--- src/rtl/vram_console_if.sv ---
// Byte-stream input and VRAM write port of the text console.
// The slave modport is the console itself; the master modport is the byte
// producer, which also observes the VRAM write strobes.
interface vram_console_if;
    logic [7:0] in_data;
    logic       in_valid;
    logic       in_ready;
    logic [9:0] v_ada;
    logic       v_cea;
    logic [7:0] v_din;

    modport slave (
        input  in_data,
        input  in_valid,
        output in_ready,
        output v_ada,
        output v_cea,
        output v_din
    );

    modport master (
        output in_data,
        output in_valid,
        input  in_ready,
        input  v_ada,
        input  v_cea,
        input  v_din
    );
endinterface

--- src/rtl/vram_console.sv ---
// Text-console writer feeding the VRAM write port.
// After reset the whole COLS x ROWS screen is filled with FILL_CHAR, then
// bytes arriving on the valid/ready stream are written at a hardware cursor
// with CR/LF handling, line wrap and erase of every newly entered row.
// Optional feature: define VRAM_CONSOLE_BS_EN to treat 0x08 as backspace.
module vram_console #(
    parameter int          COLS      = 60,
    parameter int          ROWS      = 17,
    parameter logic [7:0]  FILL_CHAR = 8'h20
) (
    input  logic                clk,
    input  logic                rst,
    vram_console_if.slave       bus,
    output logic                boot_done,
    output logic [5:0]          cur_col,
    output logic [4:0]          cur_row
);

    localparam logic [1:0] S_CLEAR  = 2'd0;
    localparam logic [1:0] S_IDLE   = 2'd1;
    localparam logic [1:0] S_WRITE  = 2'd2;
    localparam logic [1:0] S_CLRROW = 2'd3;

    localparam logic [7:0] CH_CR = 8'h0D;
    localparam logic [7:0] CH_LF = 8'h0A;
`ifdef VRAM_CONSOLE_BS_EN
    localparam logic [7:0] CH_BS = 8'h08;
`endif

    localparam logic [5:0] LAST_COL    = 6'(COLS - 1);
    localparam logic [4:0] LAST_ROW    = 5'(ROWS - 1);
    localparam logic [9:0] COLS_W      = 10'(COLS);
    localparam logic [9:0] SCREEN_LAST = 10'(COLS * ROWS - 1);

    logic [1:0] state;
    logic [9:0] clr_addr;   // full-screen clear address
    logic [5:0] clr_cnt;    // cell index within the row being erased
    logic [9:0] row_base;   // address of column 0 of the cursor row

    logic [9:0] cell_addr;
    logic       last_row;
    logic [4:0] next_row;
    logic [9:0] next_base;
`ifdef VRAM_CONSOLE_BS_EN
    logic [9:0] prev_addr;
`endif

    // Cursor address and the row/base the cursor moves to on a row advance.
    always_comb begin
        cell_addr = row_base + {4'd0, cur_col};
        last_row  = (cur_row == LAST_ROW);
        next_row  = last_row ? 5'd0  : cur_row + 5'd1;
        next_base = last_row ? 10'd0 : row_base + COLS_W;
`ifdef VRAM_CONSOLE_BS_EN
        prev_addr = cell_addr - 10'd1;
`endif
    end

    // Controller: screen clear, byte acceptance, glyph write and row erase.
    // Every output is a register; in_ready and v_cea are never both high.
    always_ff @(posedge clk) begin
        if (rst) begin
            state        <= S_CLEAR;
            clr_addr     <= '0;
            clr_cnt      <= '0;
            row_base     <= '0;
            cur_col      <= '0;
            cur_row      <= '0;
            boot_done    <= 1'b0;
            bus.in_ready <= 1'b0;
            bus.v_cea    <= 1'b0;
            bus.v_ada    <= '0;
            bus.v_din    <= '0;
        end else begin
            case (state)
                S_CLEAR: begin
                    bus.v_cea <= 1'b1;
                    bus.v_ada <= clr_addr;
                    bus.v_din <= FILL_CHAR;
                    clr_addr  <= clr_addr + 10'd1;
                    if (clr_addr == SCREEN_LAST) begin
                        state <= S_IDLE;
                    end
                end

                S_WRITE: begin
                    // The glyph write was presented last cycle; reopen input.
                    bus.v_cea    <= 1'b0;
                    bus.in_ready <= 1'b1;
                    state        <= S_IDLE;
                end

                S_CLRROW: begin
                    bus.v_cea <= 1'b1;
                    bus.v_ada <= row_base + {4'd0, clr_cnt};
                    bus.v_din <= FILL_CHAR;
                    clr_cnt   <= clr_cnt + 6'd1;
                    if (clr_cnt == LAST_COL) begin
                        state <= S_IDLE;
                    end
                end

                default: begin
                    boot_done <= 1'b1;
                    if (!bus.in_ready) begin
                        // Tail cycle after a clear: drop the strobe, open input.
                        bus.v_cea    <= 1'b0;
                        bus.in_ready <= 1'b1;
                    end else if (bus.in_valid) begin
                        if (bus.in_data == CH_CR) begin
                            cur_col   <= '0;
                            bus.v_cea <= 1'b0;
                        end else if (bus.in_data == CH_LF) begin
                            // First erase write goes out together with acceptance.
                            cur_col      <= '0;
                            cur_row      <= next_row;
                            row_base     <= next_base;
                            bus.v_cea    <= 1'b1;
                            bus.v_ada    <= next_base;
                            bus.v_din    <= FILL_CHAR;
                            clr_cnt      <= 6'd1;
                            bus.in_ready <= 1'b0;
                            state        <= S_CLRROW;
`ifdef VRAM_CONSOLE_BS_EN
                        end else if (bus.in_data == CH_BS) begin
                            // Backspace never leaves the current row.
                            if (cur_col == 6'd0) begin
                                bus.v_cea <= 1'b0;
                            end else begin
                                cur_col      <= cur_col - 6'd1;
                                bus.v_cea    <= 1'b1;
                                bus.v_ada    <= prev_addr;
                                bus.v_din    <= FILL_CHAR;
                                bus.in_ready <= 1'b0;
                                state        <= S_WRITE;
                            end
`endif
                        end else begin
                            bus.v_cea    <= 1'b1;
                            bus.v_ada    <= cell_addr;
                            bus.v_din    <= bus.in_data;
                            bus.in_ready <= 1'b0;
                            if (cur_col == LAST_COL) begin
                                // Wrap: erase of the new row starts next cycle.
                                cur_col  <= '0;
                                cur_row  <= next_row;
                                row_base <= next_base;
                                clr_cnt  <= '0;
                                state    <= S_CLRROW;
                            end else begin
                                cur_col <= cur_col + 6'd1;
                                state   <= S_WRITE;
                            end
                        end
                    end else begin
                        bus.v_cea <= 1'b0;
                    end
                end
            endcase
        end
    end

endmodule

--- src/flat_wrapper.sv ---
// flat-port wrapper written by rule: the top's interface ports become plain ports
module vram_console_flat 
#(
    parameter int          COLS      = 60,
    parameter int          ROWS      = 17,
    parameter logic [7:0]  FILL_CHAR = 8'h20
)
  (clk, rst, boot_done, cur_col, cur_row, bus_in_data, bus_in_valid, bus_in_ready, bus_v_ada, bus_v_cea, bus_v_din);
  vram_console_if bus_i ();
  input  logic clk;
  input  logic rst;
  output logic boot_done;
  output logic [5:0] cur_col;
  output logic [4:0] cur_row;
  input wire logic [$bits(bus_i.in_data)-1:0] bus_in_data;
  input wire logic [$bits(bus_i.in_valid)-1:0] bus_in_valid;
  output wire logic [$bits(bus_i.in_ready)-1:0] bus_in_ready;
  output wire logic [$bits(bus_i.v_ada)-1:0] bus_v_ada;
  output wire logic [$bits(bus_i.v_cea)-1:0] bus_v_cea;
  output wire logic [$bits(bus_i.v_din)-1:0] bus_v_din;
  assign bus_i.in_data = bus_in_data;
  assign bus_i.in_valid = bus_in_valid;
  assign bus_in_ready = bus_i.in_ready;
  assign bus_v_ada = bus_i.v_ada;
  assign bus_v_cea = bus_i.v_cea;
  assign bus_v_din = bus_i.v_din;
  vram_console #(.COLS(COLS), .ROWS(ROWS), .FILL_CHAR(FILL_CHAR)) u_core (.clk(clk), .rst(rst), .bus(bus_i), .boot_done(boot_done), .cur_col(cur_col), .cur_row(cur_row));
endmodule
--- config.mk ---
export PLATFORM = ihp-sg13g2
export DESIGN_NAME = vram_console_flat
export DESIGN_NICKNAME = d
export VERILOG_FILES = /design/src/rtl/vram_console_if.sv /design/src/rtl/vram_console.sv /design/src/flat_wrapper.sv
export SDC_FILE = /design/constraint.sdc
export NUM_CORES = 1
export LEC_CHECK = 0
export ABC_AREA = 0
export CORE_MARGIN = 30
export CORE_UTILIZATION = 45
export CTS_CLUSTER_DIAMETER = 40
export CTS_CLUSTER_SIZE = 4
export DETAILED_ROUTE_END_ITERATION = 6
export DONT_BUFFER_PORTS = 1
export GPL_ROUTABILITY_DRIVEN = 0
export PLACE_DENSITY = 0.72
export SYNTH_ARGS = -nofsm -noshare
export SYNTH_HDL_FRONTEND = slang
export SYNTH_SLANG_ARGS = --single-unit
--- constraint.sdc ---
create_clock -name clk -period 1.5 [get_ports clk]
set_clock_uncertainty 0.1 [all_clocks]
set_input_delay 0.225 -clock clk [delete_from_list [all_inputs] [get_ports clk]]
set_output_delay 0.225 -clock clk [all_outputs]
set_load 0.005 [all_outputs]
==> impl_metrics.csv, run 1 <==
group,metric,value,unit
status,status,"complete, but fails checks",
status,violations,"hold timing, fanout limit, setup timing",
worst_setup_path,crit_required,1620,ps
power,vdd_drop_max,0.003445,V
power,p_per_area,379.7,nW/um^2
logic_synthesis,yosys.area_share.simple,26.88,%
cells_and_area,num_antenna_cells,0,
worst_setup_path,criticalPathCategory,"register to register",
die,nWellTaps,0,
sta,finalSetupViolCount,5,
worst_setup_path,ff2ff_setup_slack,-40,ps
logic_synthesis,yosys_warnings,1,
worst_setup_path,worstPathArrival,1660,ps
global_routing,overflow,0,
sta,max_slew_margin,89.45,%
sta,fin_crit_sh,102.8,%
sta,layout_setup_ws,-41.92,ps
clocking,ctsRootBufferMaster,"buf_4",
clocking,cts_max_level,4,
clocking,cts_hold_buf,13,
worst_setup_path,cp_num_cells,10,
power,finalPower,3.552,mW
logic_synthesis,netlist_area,7640,um^2
sta,slew_violations,0,
clocking,clock_latency,340,ps
cells_and_area,areaGrowthSynthToFinish,22.42,%
worst_setup_path,critPathSlowestCell,"dfrbpq_2",
logic_synthesis,synthTopCellsByCount,"nor2_1, dfrbpq_1, o21ai_1",
worst_setup_path,path_delay_family,"compound AO/OA/AOI/OAI gates",
route,wl_per_cell,25.69,um
die,fp-row-count,34,
die,die_x,190.3,um
route,drtAntennaViolNets,0,
hold_path,min_path_cells,1,
die,coreArea,16660,um^2
logic_synthesis,synthTopCellsByArea,"dfrbpq_1, nor2_1, o21ai_1, a21oi_1, xnor2_1",
hold_path,hp-class,"input pin to register",
logic_synthesis,synth_xor_area_share,7.600,%
logic_synthesis,synth-main-ff-cell,"dfrbpq_1",
route,dr.first_iter.drc_count,327,
worst_setup_path,end_kind,"register",
global_routing,grt_max_degree,47,
clocking,cts_sinks,60,
sta,grt_setup_unrepaired,"yes",
clocking,cts_tree,"built",
logic_synthesis,synth_compound_area_share,17.61,%
logic_synthesis,yosysTopAreaCell,"dfrbpq_1",
die,initial_core_util,45.87,%
power,power_leakage,508.8,nW
worst_setup_path,crit_path_start_kind,"register",
worst_setup_path,cp_max_fo,4,
clocking,clkTransAtPathRegs,30,ps
route,via_count,4451,
logic_synthesis,avgSynthCellArea,13.94,um^2
cells_and_area,fin_nets,727,
logic_synthesis,netlist_instances,548,
placement,dp_hpwl,14050,um
logic_synthesis,seq_area_frac_synth,38.47,%
route,via_per_inst,6.199,
logic_synthesis,synth.most_common_cell,"nor2_1",
die,dieArea,36210,um^2
logic_synthesis,synth_seq_cells,60,
route,drt_pass1_iterations,4,
clocking,cts_made_buffers,17,
clocking,clockBufferDepth,2,
die,io_pins,43,
logic_synthesis,synth_top_area_share,38.47,%
sta,fmax,648.5,MHz
placement,port_buffers,0,
global_routing,grt_pass1_vias,4142,
sta,tightest_slew,264.5,ps
worst_setup_path,reg2reg_depth,10,
sta,holdWs,-155.2,ps
cells_and_area,layout-drive-gt1-share,11.00,%
worst_setup_path,crit_chain,"buf_1 -> a22oi_1 -> o21ai_1 -> a21oi_2 -> o21ai_1 -> buf_2 -> buf_1 -> or2_2 -> a221oi_1 -> a21o_1",
worst_setup_path,slowest_delay,200,ps
logic_synthesis,synth.distinct_cells,36,
sta,timing_hold_violations_final,37,
global_routing,grtUsageTotal,6.700,%
die,die_h,190.3,um
job,maxCapViolations,0,
logic_synthesis,synth_comb_area_leader,"simple AND/OR/NAND/NOR gates",
sta,period_needed,1542,ps
route,remaining_drc_errors,0,
global_routing,antenna_found_initial,0,
sta,drv_fanout,1,
worst_setup_path,critPathBufInv,3,
route,routed_wl,18450,um
global_routing,grt_pass1_wl,27810,um
logic_synthesis,muxShareOfSynthArea,0.9500,%
-- sequential cells by signal (all words and copies together), names as in the netlist --
register	count
u_core.boot_done	1
u_core.row_base	10
u_core.bus.v_ada	10
u_core.bus.v_cea	1
u_core.bus.in_ready	1
u_core.bus.v_din	8
u_core.state	2
u_core.clr_addr	10
u_core.clr_cnt	6
u_core.cur_row	5
u_core.cur_col	6
-- layer usage --
layer   up-vias  routed length [um]  track usage (%)
Metal5        -                   0                0
Metal4        0                1397          0.06130
Metal1     2197                   -                -
Metal3      231                7733            10.34
Metal2     2023                9316            17.15
-- path summary, 6_finish.rpt --
path                               to                start
setup reg to reg  u_core.bus.v_ada[6]    u_core.cur_col[1]
setup / recovery  u_core.bus.v_ada[6]    u_core.cur_col[1]
hold reg to reg   u_core.bus.v_din[3]  u_core.bus.v_din[3]
hold / removal     u_core.row_base[7]                  rst
-- cells in the final DEF, fill, tap and decap left out, types with 7 or more instances in the layout --
cell,Yosys,final
a221oi_1,14,14
a22oi_1,15,15
or2_1,7,7
dlygate4sd3_1,0,13
buf_1,24,93
dfrbpq_2,0,9
nand3_1,17,17
o21ai_1,53,53
nor3_1,18,18
nor2_2,2,7
inv_1,24,28
nand2b_1,12,12
tiehi,1,60
nand2_1,46,43
nand4_1,15,15
buf_8,2,24
dfrbpq_1,60,51
nor2_1,67,62
xor2_1,11,11
xnor2_1,29,29
and2_1,29,26
buf_2,13,19
a21oi_1,48,43
-- power by group --
| part | total, mW | internal (mW) | switching (mW) |
|---|---|---|---|
| logic | 0.0655 | 0.0271 | 0.0384 |
| registers | 2.19 | 2.18 | 0.00713 |
| clock network | 1.30 | 0.811 | 0.488 |
-- logic make-up (layout without fill, tap and decap cells) --
kind of cell | Yosys count | in the layout
xor gates and xnor gates | 40 | 40
buffers and inverters | 71 | 182
AOI/OAI and AO/OA | 135 | 135
DFF | 60 | 60
and+or+nand+nor | 237 | 237
muxes | 4 | 4
other | 1 | 60
-- area by class of cell --
class,instances,area (um^2)
multi-input combinational,416,4119
timing repair buffer,136,1292
clock inverter,4,21.77
fill,914,7303
sequential,60,2956
inverter,25,137.9
tie,60,435.5
clock buffer,17,391.9
-- timing repair --
action	4_1_cts	5_1_grt
setup buffers	3	25
pin swaps	7	47
resized for setup	8	37
endpoints found under the setup margin	12	34
endpoints found under the hold margin	50	37
-- per-stage QoR --
stage	area, um^2	setup TNS, ps	setup slack (ps)	cells	util [%]
after floorplan	8069	0	76.61	607	-
after global placement	8339	-95.58	-31.24	657	50.07
after detailed placement	8339	-292.4	-62.85	657	50.07
after CTS	9030	-16.69	-8.749	694	54.22
after global routing	9353	-1418	-111.9	718	56.15
final	9353	-97.97	-41.92	718	56.15
(Power assumes the default switching activity.)
==> run 2, diff against run 1 <==
--- a/config.mk
+++ b/config.mk
@@ -13,6 +13,7 @@
 export DETAILED_ROUTE_END_ITERATION = 6
 export DONT_BUFFER_PORTS = 1
 export GPL_ROUTABILITY_DRIVEN = 0
+export GPL_TIMING_DRIVEN = 0
 export PLACE_DENSITY = 0.72
 export SYNTH_ARGS = -nofsm -noshare
 export SYNTH_HDL_FRONTEND = slang
==> run 2 against run 1 <==
Compared with the run above:
- the flow finishes with violations (fanout limit, setup timing)
- cell count shrank 2.4%
- sequential share of layout area shrank 1.1 points
- via count grew 3.1%
- maximum frequency grew 0.73%
- sequential power is essentially flat
- register-to-register slack is essentially flat
- critical path type unchanged
==> impl_metrics.csv, run 2 (synthesis results as in run 1) <==
group,metric,value,unit
die,fp-row-count,34,
worst_setup_path,crit_path_start_kind,"register",
worst_setup_path,cp_max_fo,8,
placement,place_ws,-457.8,ps
clocking,clockBufferDepth,2,
global_routing,grt_pass1_vias,4306,
worst_setup_path,criticalPathCategory,"register to register",
global_routing,antenna_found_initial,0,
worst_setup_path,crit_path_start,"u_core.row_base[1]",
route,dr.first_iter.drc_count,371,
status,status,"complete, but fails checks",
power,p_per_area,368.5,nW/um^2
die,die_x,190.3,um
placement,place_area,8272,um^2
cells_and_area,layout_commonest_cell,"tiehi",
clocking,cts_sinks,60,
die,initial_core_util,45.87,%
worst_setup_path,slowest_delay,220,ps
status,violations,"fanout limit, setup timing",
cells_and_area,areaGrowthSynthToFinish,26.55,%
global_routing,grt_pass1_wl,29040,um
placement,dp_cells,635,
sta,grt_setup_unrepaired,"yes",
hold_path,hp-class,"input pin to register",
die,coreArea,16660,um^2
die,die_h,190.3,um
sta,max_slew_margin,88.27,%
clocking,ctsRootBufferMaster,"buf_4",
cells_and_area,final_cell_mix,"tiehi, nor2_1, buf_1",
cells_and_area,top_regs,"u_core.bus.v_ada (10), u_core.clr_addr (10), u_core.row_base (10)",
hold_path,hp-start,"bus_in_data[5]",
sta,slew_violations,0,
die,nWellTaps,0,
global_routing,grtUsageTotal,7.063,%
route,drtAntennaViolNets,0,
placement,port_buffers,0,
route,wl_per_cell,27.40,um
cells_and_area,multi_input_area,4213,um^2
global_routing,grt_max_degree,17,
sta,fmax,653.2,MHz
placement,dp_hpwl,14220,um
worst_setup_path,r2r_start,"u_core.row_base[1]",
cells_and_area,fin_cells,701,
sta,tightest_slew,294.2,ps
worst_setup_path,path_delay_family,"compound AO/OA/AOI/OAI gates",
route,via_count,4587,
cells_and_area,seq_area,2954,um^2
cells_and_area,final_cell_area,9669,um^2
worst_setup_path,cp_common_cell,"o21ai_1",
worst_setup_path,worstPathArrival,1640,ps
worst_setup_path,critPathBufInv,2,
clocking,clock_latency,340,ps
worst_setup_path,crit_required,1610,ps
cells_and_area,fillers,910,
clocking,cts_made_buffers,17,
global_routing,overflow,0,
sta,drv_fanout,1,
sta,holdWs,18.43,ps
power,vdd_drop_max,0.01129,V
clocking,cts_max_level,4,
cells_and_area,layout-drive-gt1-share,17.97,%
sta,finalSetupViolCount,9,
job,maxCapViolations,0,
sta,fin_crit_sh,102.1,%
die,io_pins,43,
sta,period_needed,1531,ps
clocking,cts_tree,"built",
route,remaining_drc_errors,0,
cells_and_area,num_antenna_cells,0,
route,via_per_inst,6.544,
sta,layout_setup_ws,-30.82,ps
route,routed_wl,19200,um
power,power_leakage,499.2,nW
worst_setup_path,critPathSlowestCell,"dfrbpq_2",
cells_and_area,postLayoutCoreUtil,58.05,%
worst_setup_path,crit_chain,"buf_16 -> a22oi_1 -> o21ai_1 -> buf_2 -> a21oi_2 -> o21ai_1 -> nand3_1 -> mux2_1 -> o21ai_1",
route,drt_pass1_iterations,5,
sta,timing_hold_violations_final,0,
die,dieArea,36210,um^2
clocking,clkTransAtPathRegs,30,ps
cells_and_area,fin_nets,710,
worst_setup_path,end_kind,"register",
[run 2: cell count changes in the layout (fill, tap and decap cells not counted), sizes merged]
| cell | delta |
|---|---|
| dlygate4sd3 | -6 |
| buf | -11 |
[run 2: per-layer routing]
| layer | global-route usage, % | wire length, um |
|---|---|---|
| Metal4 | 0.3800 | 1888 |
| Metal2 | 18.39 | 9427 |
| Metal5 | 0 | 89 |
| Metal3 | 10.42 | 7798 |
[run 2: final timing paths]
| path | to | slack (ps) | depth (start not counted) |
|---|---|---|---|
| worst max-delay path | u_core.bus.v_ada[8] | -30 | 9 |
| worst min-delay path | u_core.bus.v_din[5] | 20 | 3 |
| worst max register to register | u_core.bus.v_ada[8] | -30 | 9 |
| worst min register to register | u_core.boot_done | 210 | 2 |
[run 2: repair_timing]
| item | 4_1_cts | 5_1_grt |
|---|---|---|
| gates resized for setup | 67 | 41 |
| setup buffers | 31 | 18 |
| hold buffers | 7 | 0 |
| pin swaps | 26 | 45 |
| setup endpoints to repair | 49 | 44 |
| gates cloned | 0 | 0 |
| endpoints found under the hold margin | 7 | 0 |
[run 2: worst register-to-register path: cells and delay by family (launching register included)]
kind / cells / stage delay [ps]
multiplexers: 1 / 170
AO/OA/AOI/OAI: 5 / 520
AND/OR/NAND/NOR: 1 / 180
flip-flops: 1 / 220
buffers and inverters: 2 / 210
[run 2: power breakdown]
group / internal, mW / total [mW] / switching [mW]
Combinational: 0.0277 / 0.0822 / 0.0544
Clock: 0.811 / 1.30 / 0.484
Sequential: 2.18 / 2.19 / 0.00705
Total: 3.02 / 3.56 / 0.546
[run 2: layout make-up]
cell class	instances	area share (%)
Buffer	38	5.142
Sequential cell	60	30.55
Clock buffer	17	4.053
Timing Repair Buffer	81	10.51
Multi-Input combinational cell	416	43.57
Tie cell	60	4.504
Clock inverter	4	0.2252
Inverter	25	1.445
[run 2: per-stage QoR]
| step | TNS [ps] | power [mW] |
|---|---|---|
| floorplan | 0 | 2.251 |
| global placement | -2523 | 2.268 |
| detailed placement | -10500 | 2.273 |
| CTS | -133.9 | 3.580 |
| global route | -2004 | 3.666 |
| finish | -179.1 | 3.563 |
==> run 3, diff against run 2 <==
--- a/config.mk
+++ b/config.mk
@@ -14,6 +14,7 @@
 export DONT_BUFFER_PORTS = 1
 export GPL_ROUTABILITY_DRIVEN = 0
 export GPL_TIMING_DRIVEN = 0
+export MAX_ROUTING_LAYER = Metal4
 export PLACE_DENSITY = 0.72
 export SYNTH_ARGS = -nofsm -noshare
 export SYNTH_HDL_FRONTEND = slang
==> run 3 against run 2 <==
Compared with the run above:
- the run still ends with fanout limit, setup timing unresolved
- critical path type unchanged
- maximum frequency shrank 0.58%
- global-route usage grew 2.7 points
- utilization grew 0.13 points
- count of clock-buffer cells in the layout is the same
- total power is essentially flat
- die area is the same
- register-to-register slack is essentially flat
- setup slack lost 9.0 ps
- sequential share of layout area shrank 0.069 points
- hold slack lost 2.3 ps
- critical endpoint unchanged
- combinational power is essentially flat
==> impl_metrics.csv, run 3 (synthesis results as in run 1) <==
group,metric,value,unit
status,status,"complete, but fails checks",
status,violations,"fanout limit, setup timing",
route,drtAntennaViolNets,0,
power,power_frac_clock,36.4,%
power,swShare,15.35,%
die,die_h,190.3,um
power,p_switching,0.5472,mW
die,die_x,190.3,um
global_routing,overflow,0,
global_routing,grtUsageTotal,9.800,%
placement,dp_hpwl,14220,um
worst_setup_path,worstPathArrival,1650,ps
route,via_per_inst,6.533,
die,initial_core_util,45.87,%
sta,tightest_slew,285.1,ps
cells_and_area,layout-drive-gt1-share,18.18,%
cells_and_area,top_regs,"u_core.bus.v_ada (10), u_core.clr_addr (10), u_core.row_base (10)",
cells_and_area,final_cell_mix,"tiehi, nor2_1, buf_1",
clocking,cts_max_level,4,
die,io_pins,43,
sta,fin_crit_sh,102.7,%
worst_setup_path,r2r_start,"u_core.row_base[1]",
worst_setup_path,reg2reg_depth,9,
worst_setup_path,crit_path_start_kind,"register",
worst_setup_path,worstSetupEndpoint,"u_core.bus.v_ada[8]",
power,seqPwrFrac,61.3,%
cells_and_area,layout_commonest_cell,"tiehi",
power,p_per_area,367.9,nW/um^2
sta,layout_setup_ws,-39.79,ps
die,nWellTaps,0,
hold_path,hp-class,"input pin to register",
clocking,cts_tree,"built",
sta,max_slew_margin,88.63,%
clocking,cts_made_buffers,17,
sta,fmax,649.4,MHz
cells_and_area,fin_nets,713,
route,wl_per_cell,27.45,um
worst_setup_path,crit_required,1610,ps
job,maxCapViolations,0,
worst_setup_path,criticalPathCategory,"register to register",
global_routing,grt_max_degree,17,
sta,slew_violations,0,
route,remaining_drc_errors,0,
sta,timing_hold_violations_final,0,
clocking,cts_sinks,60,
sta,drv_fanout,1,
sta,finalSetupViolCount,12,
clocking,clock_latency,340,ps
clocking,ctsRootBufferMaster,"buf_4",
sta,period_needed,1540,ps
route,drt_pass1_iterations,4,
worst_setup_path,reg2reg_to,"u_core.bus.v_ada[8]",
worst_setup_path,ff2ff_setup_slack,-40,ps
route,routed_wl,19330,um
cells_and_area,areaGrowthSynthToFinish,26.83,%
power,pwr-share-comb,2.3,%
sta,holdWs,16.16,ps
global_routing,grt_pass1_vias,4302,
clocking,clkTransAtPathRegs,30,ps
global_routing,antenna_found_initial,0,
route,dr.first_iter.drc_count,377,
worst_setup_path,crit_path_start,"u_core.row_base[1]",
route,via_count,4599,
worst_setup_path,end_kind,"register",
sta,grt_setup_unrepaired,"yes",
clocking,clockBufferDepth,2,
global_routing,grt_pass1_wl,29150,um
cells_and_area,num_antenna_cells,0,
placement,place_ws,-457.8,ps
die,dieArea,36210,um^2
power,finalPower,3.565,mW
die,fp-row-count,34,
power,intPower,3.017,mW
worst_setup_path,cp_max_fo,8,
power,power_leakage,497.3,nW
die,coreArea,16660,um^2
power,vdd_drop_max,0.006070,V
placement,port_buffers,0,
run 3: stage by stage:
| step | TNS (ps) | area [um^2] | instances | util, % |
|---|---|---|---|---|
| after global routing | -2010 | 9691 | 704 | 58.18 |
| after CTS | -133.9 | 9348 | 690 | 56.12 |
| after global placement | -2523 | 8069 | 607 | 48.44 |
| after detailed placement | -10500 | 8272 | 635 | 49.66 |
| final | -239.4 | 9691 | 704 | 58.18 |
| after floorplan | 0 | 8069 | 607 | - |
run 3: how the worst min path moves through the flow:
stage                        startpoint  slack, ps             endpoint  cells after the start
floorplan              u_core.boot_done        180     u_core.boot_done                      2
global placement    u_core.bus.v_din[3]        210  u_core.bus.v_din[3]                      2
detailed placement     u_core.boot_done        220     u_core.boot_done                      2
CTS                      bus_in_data[5]          6  u_core.bus.v_din[5]                      3
global route             bus_in_data[5]         10  u_core.bus.v_din[5]                      3
finish                   bus_in_data[5]         20  u_core.bus.v_din[5]                      3
run 3: final cells by class:
| class | count | area [um^2] |
|---|---|---|
| buffer | 38 | 497.1 |
| fill | 910 | 6965 |
| multi-input combinational | 416 | 4222 |
| clock buffer | 17 | 391.9 |
| sequential | 60 | 2954 |
| timing repair buffer | 84 | 1029 |
| inverter | 25 | 139.7 |
| tie | 60 | 435.5 |
| clock inverter | 4 | 21.77 |
run 3: layer usage:
metal	vias up	track usage, %	wire length (um)
Metal5	-	-	0
Metal4	0	0.3433	2058
Metal3	334	10.39	7883
Metal2	2091	18.50	9384
Metal1	2174	-	-
run 3: timing repair:
| item | in CTS | in global routing |
|---|---|---|
| setup buffers | 31 | 21 |
| pin swaps | 26 | 47 |
| endpoints found under the setup margin | 49 | 44 |
| hold endpoints to repair | 7 | 0 |
| gates cloned | 0 | 0 |
| gates resized for setup | 67 | 42 |
| hold buffers | 7 | 0 |
run 3: power by group through the flow:
stage	registers, mW	clock network (mW)	logic [mW]
2_1_floorplan	2.20	0	0.0473
3_3_place_gp	2.21	0	0.0610
3_5_place_dp	2.21	0	0.0657
4_1_cts	2.19	1.32	0.0784
5_1_grt	2.19	1.39	0.0917
6_report	2.19	1.30	0.0819
run 3: worst max-delay path, stage by stage (launching register included):
cell	delay [ps]
dfrbpq_2	220
buf_16	90
a22oi_1	70
o21ai_1	100
buf_2	120
a21oi_2	80
o21ai_1	180
nand3_1	190
mux2_1	170
o21ai_1	90
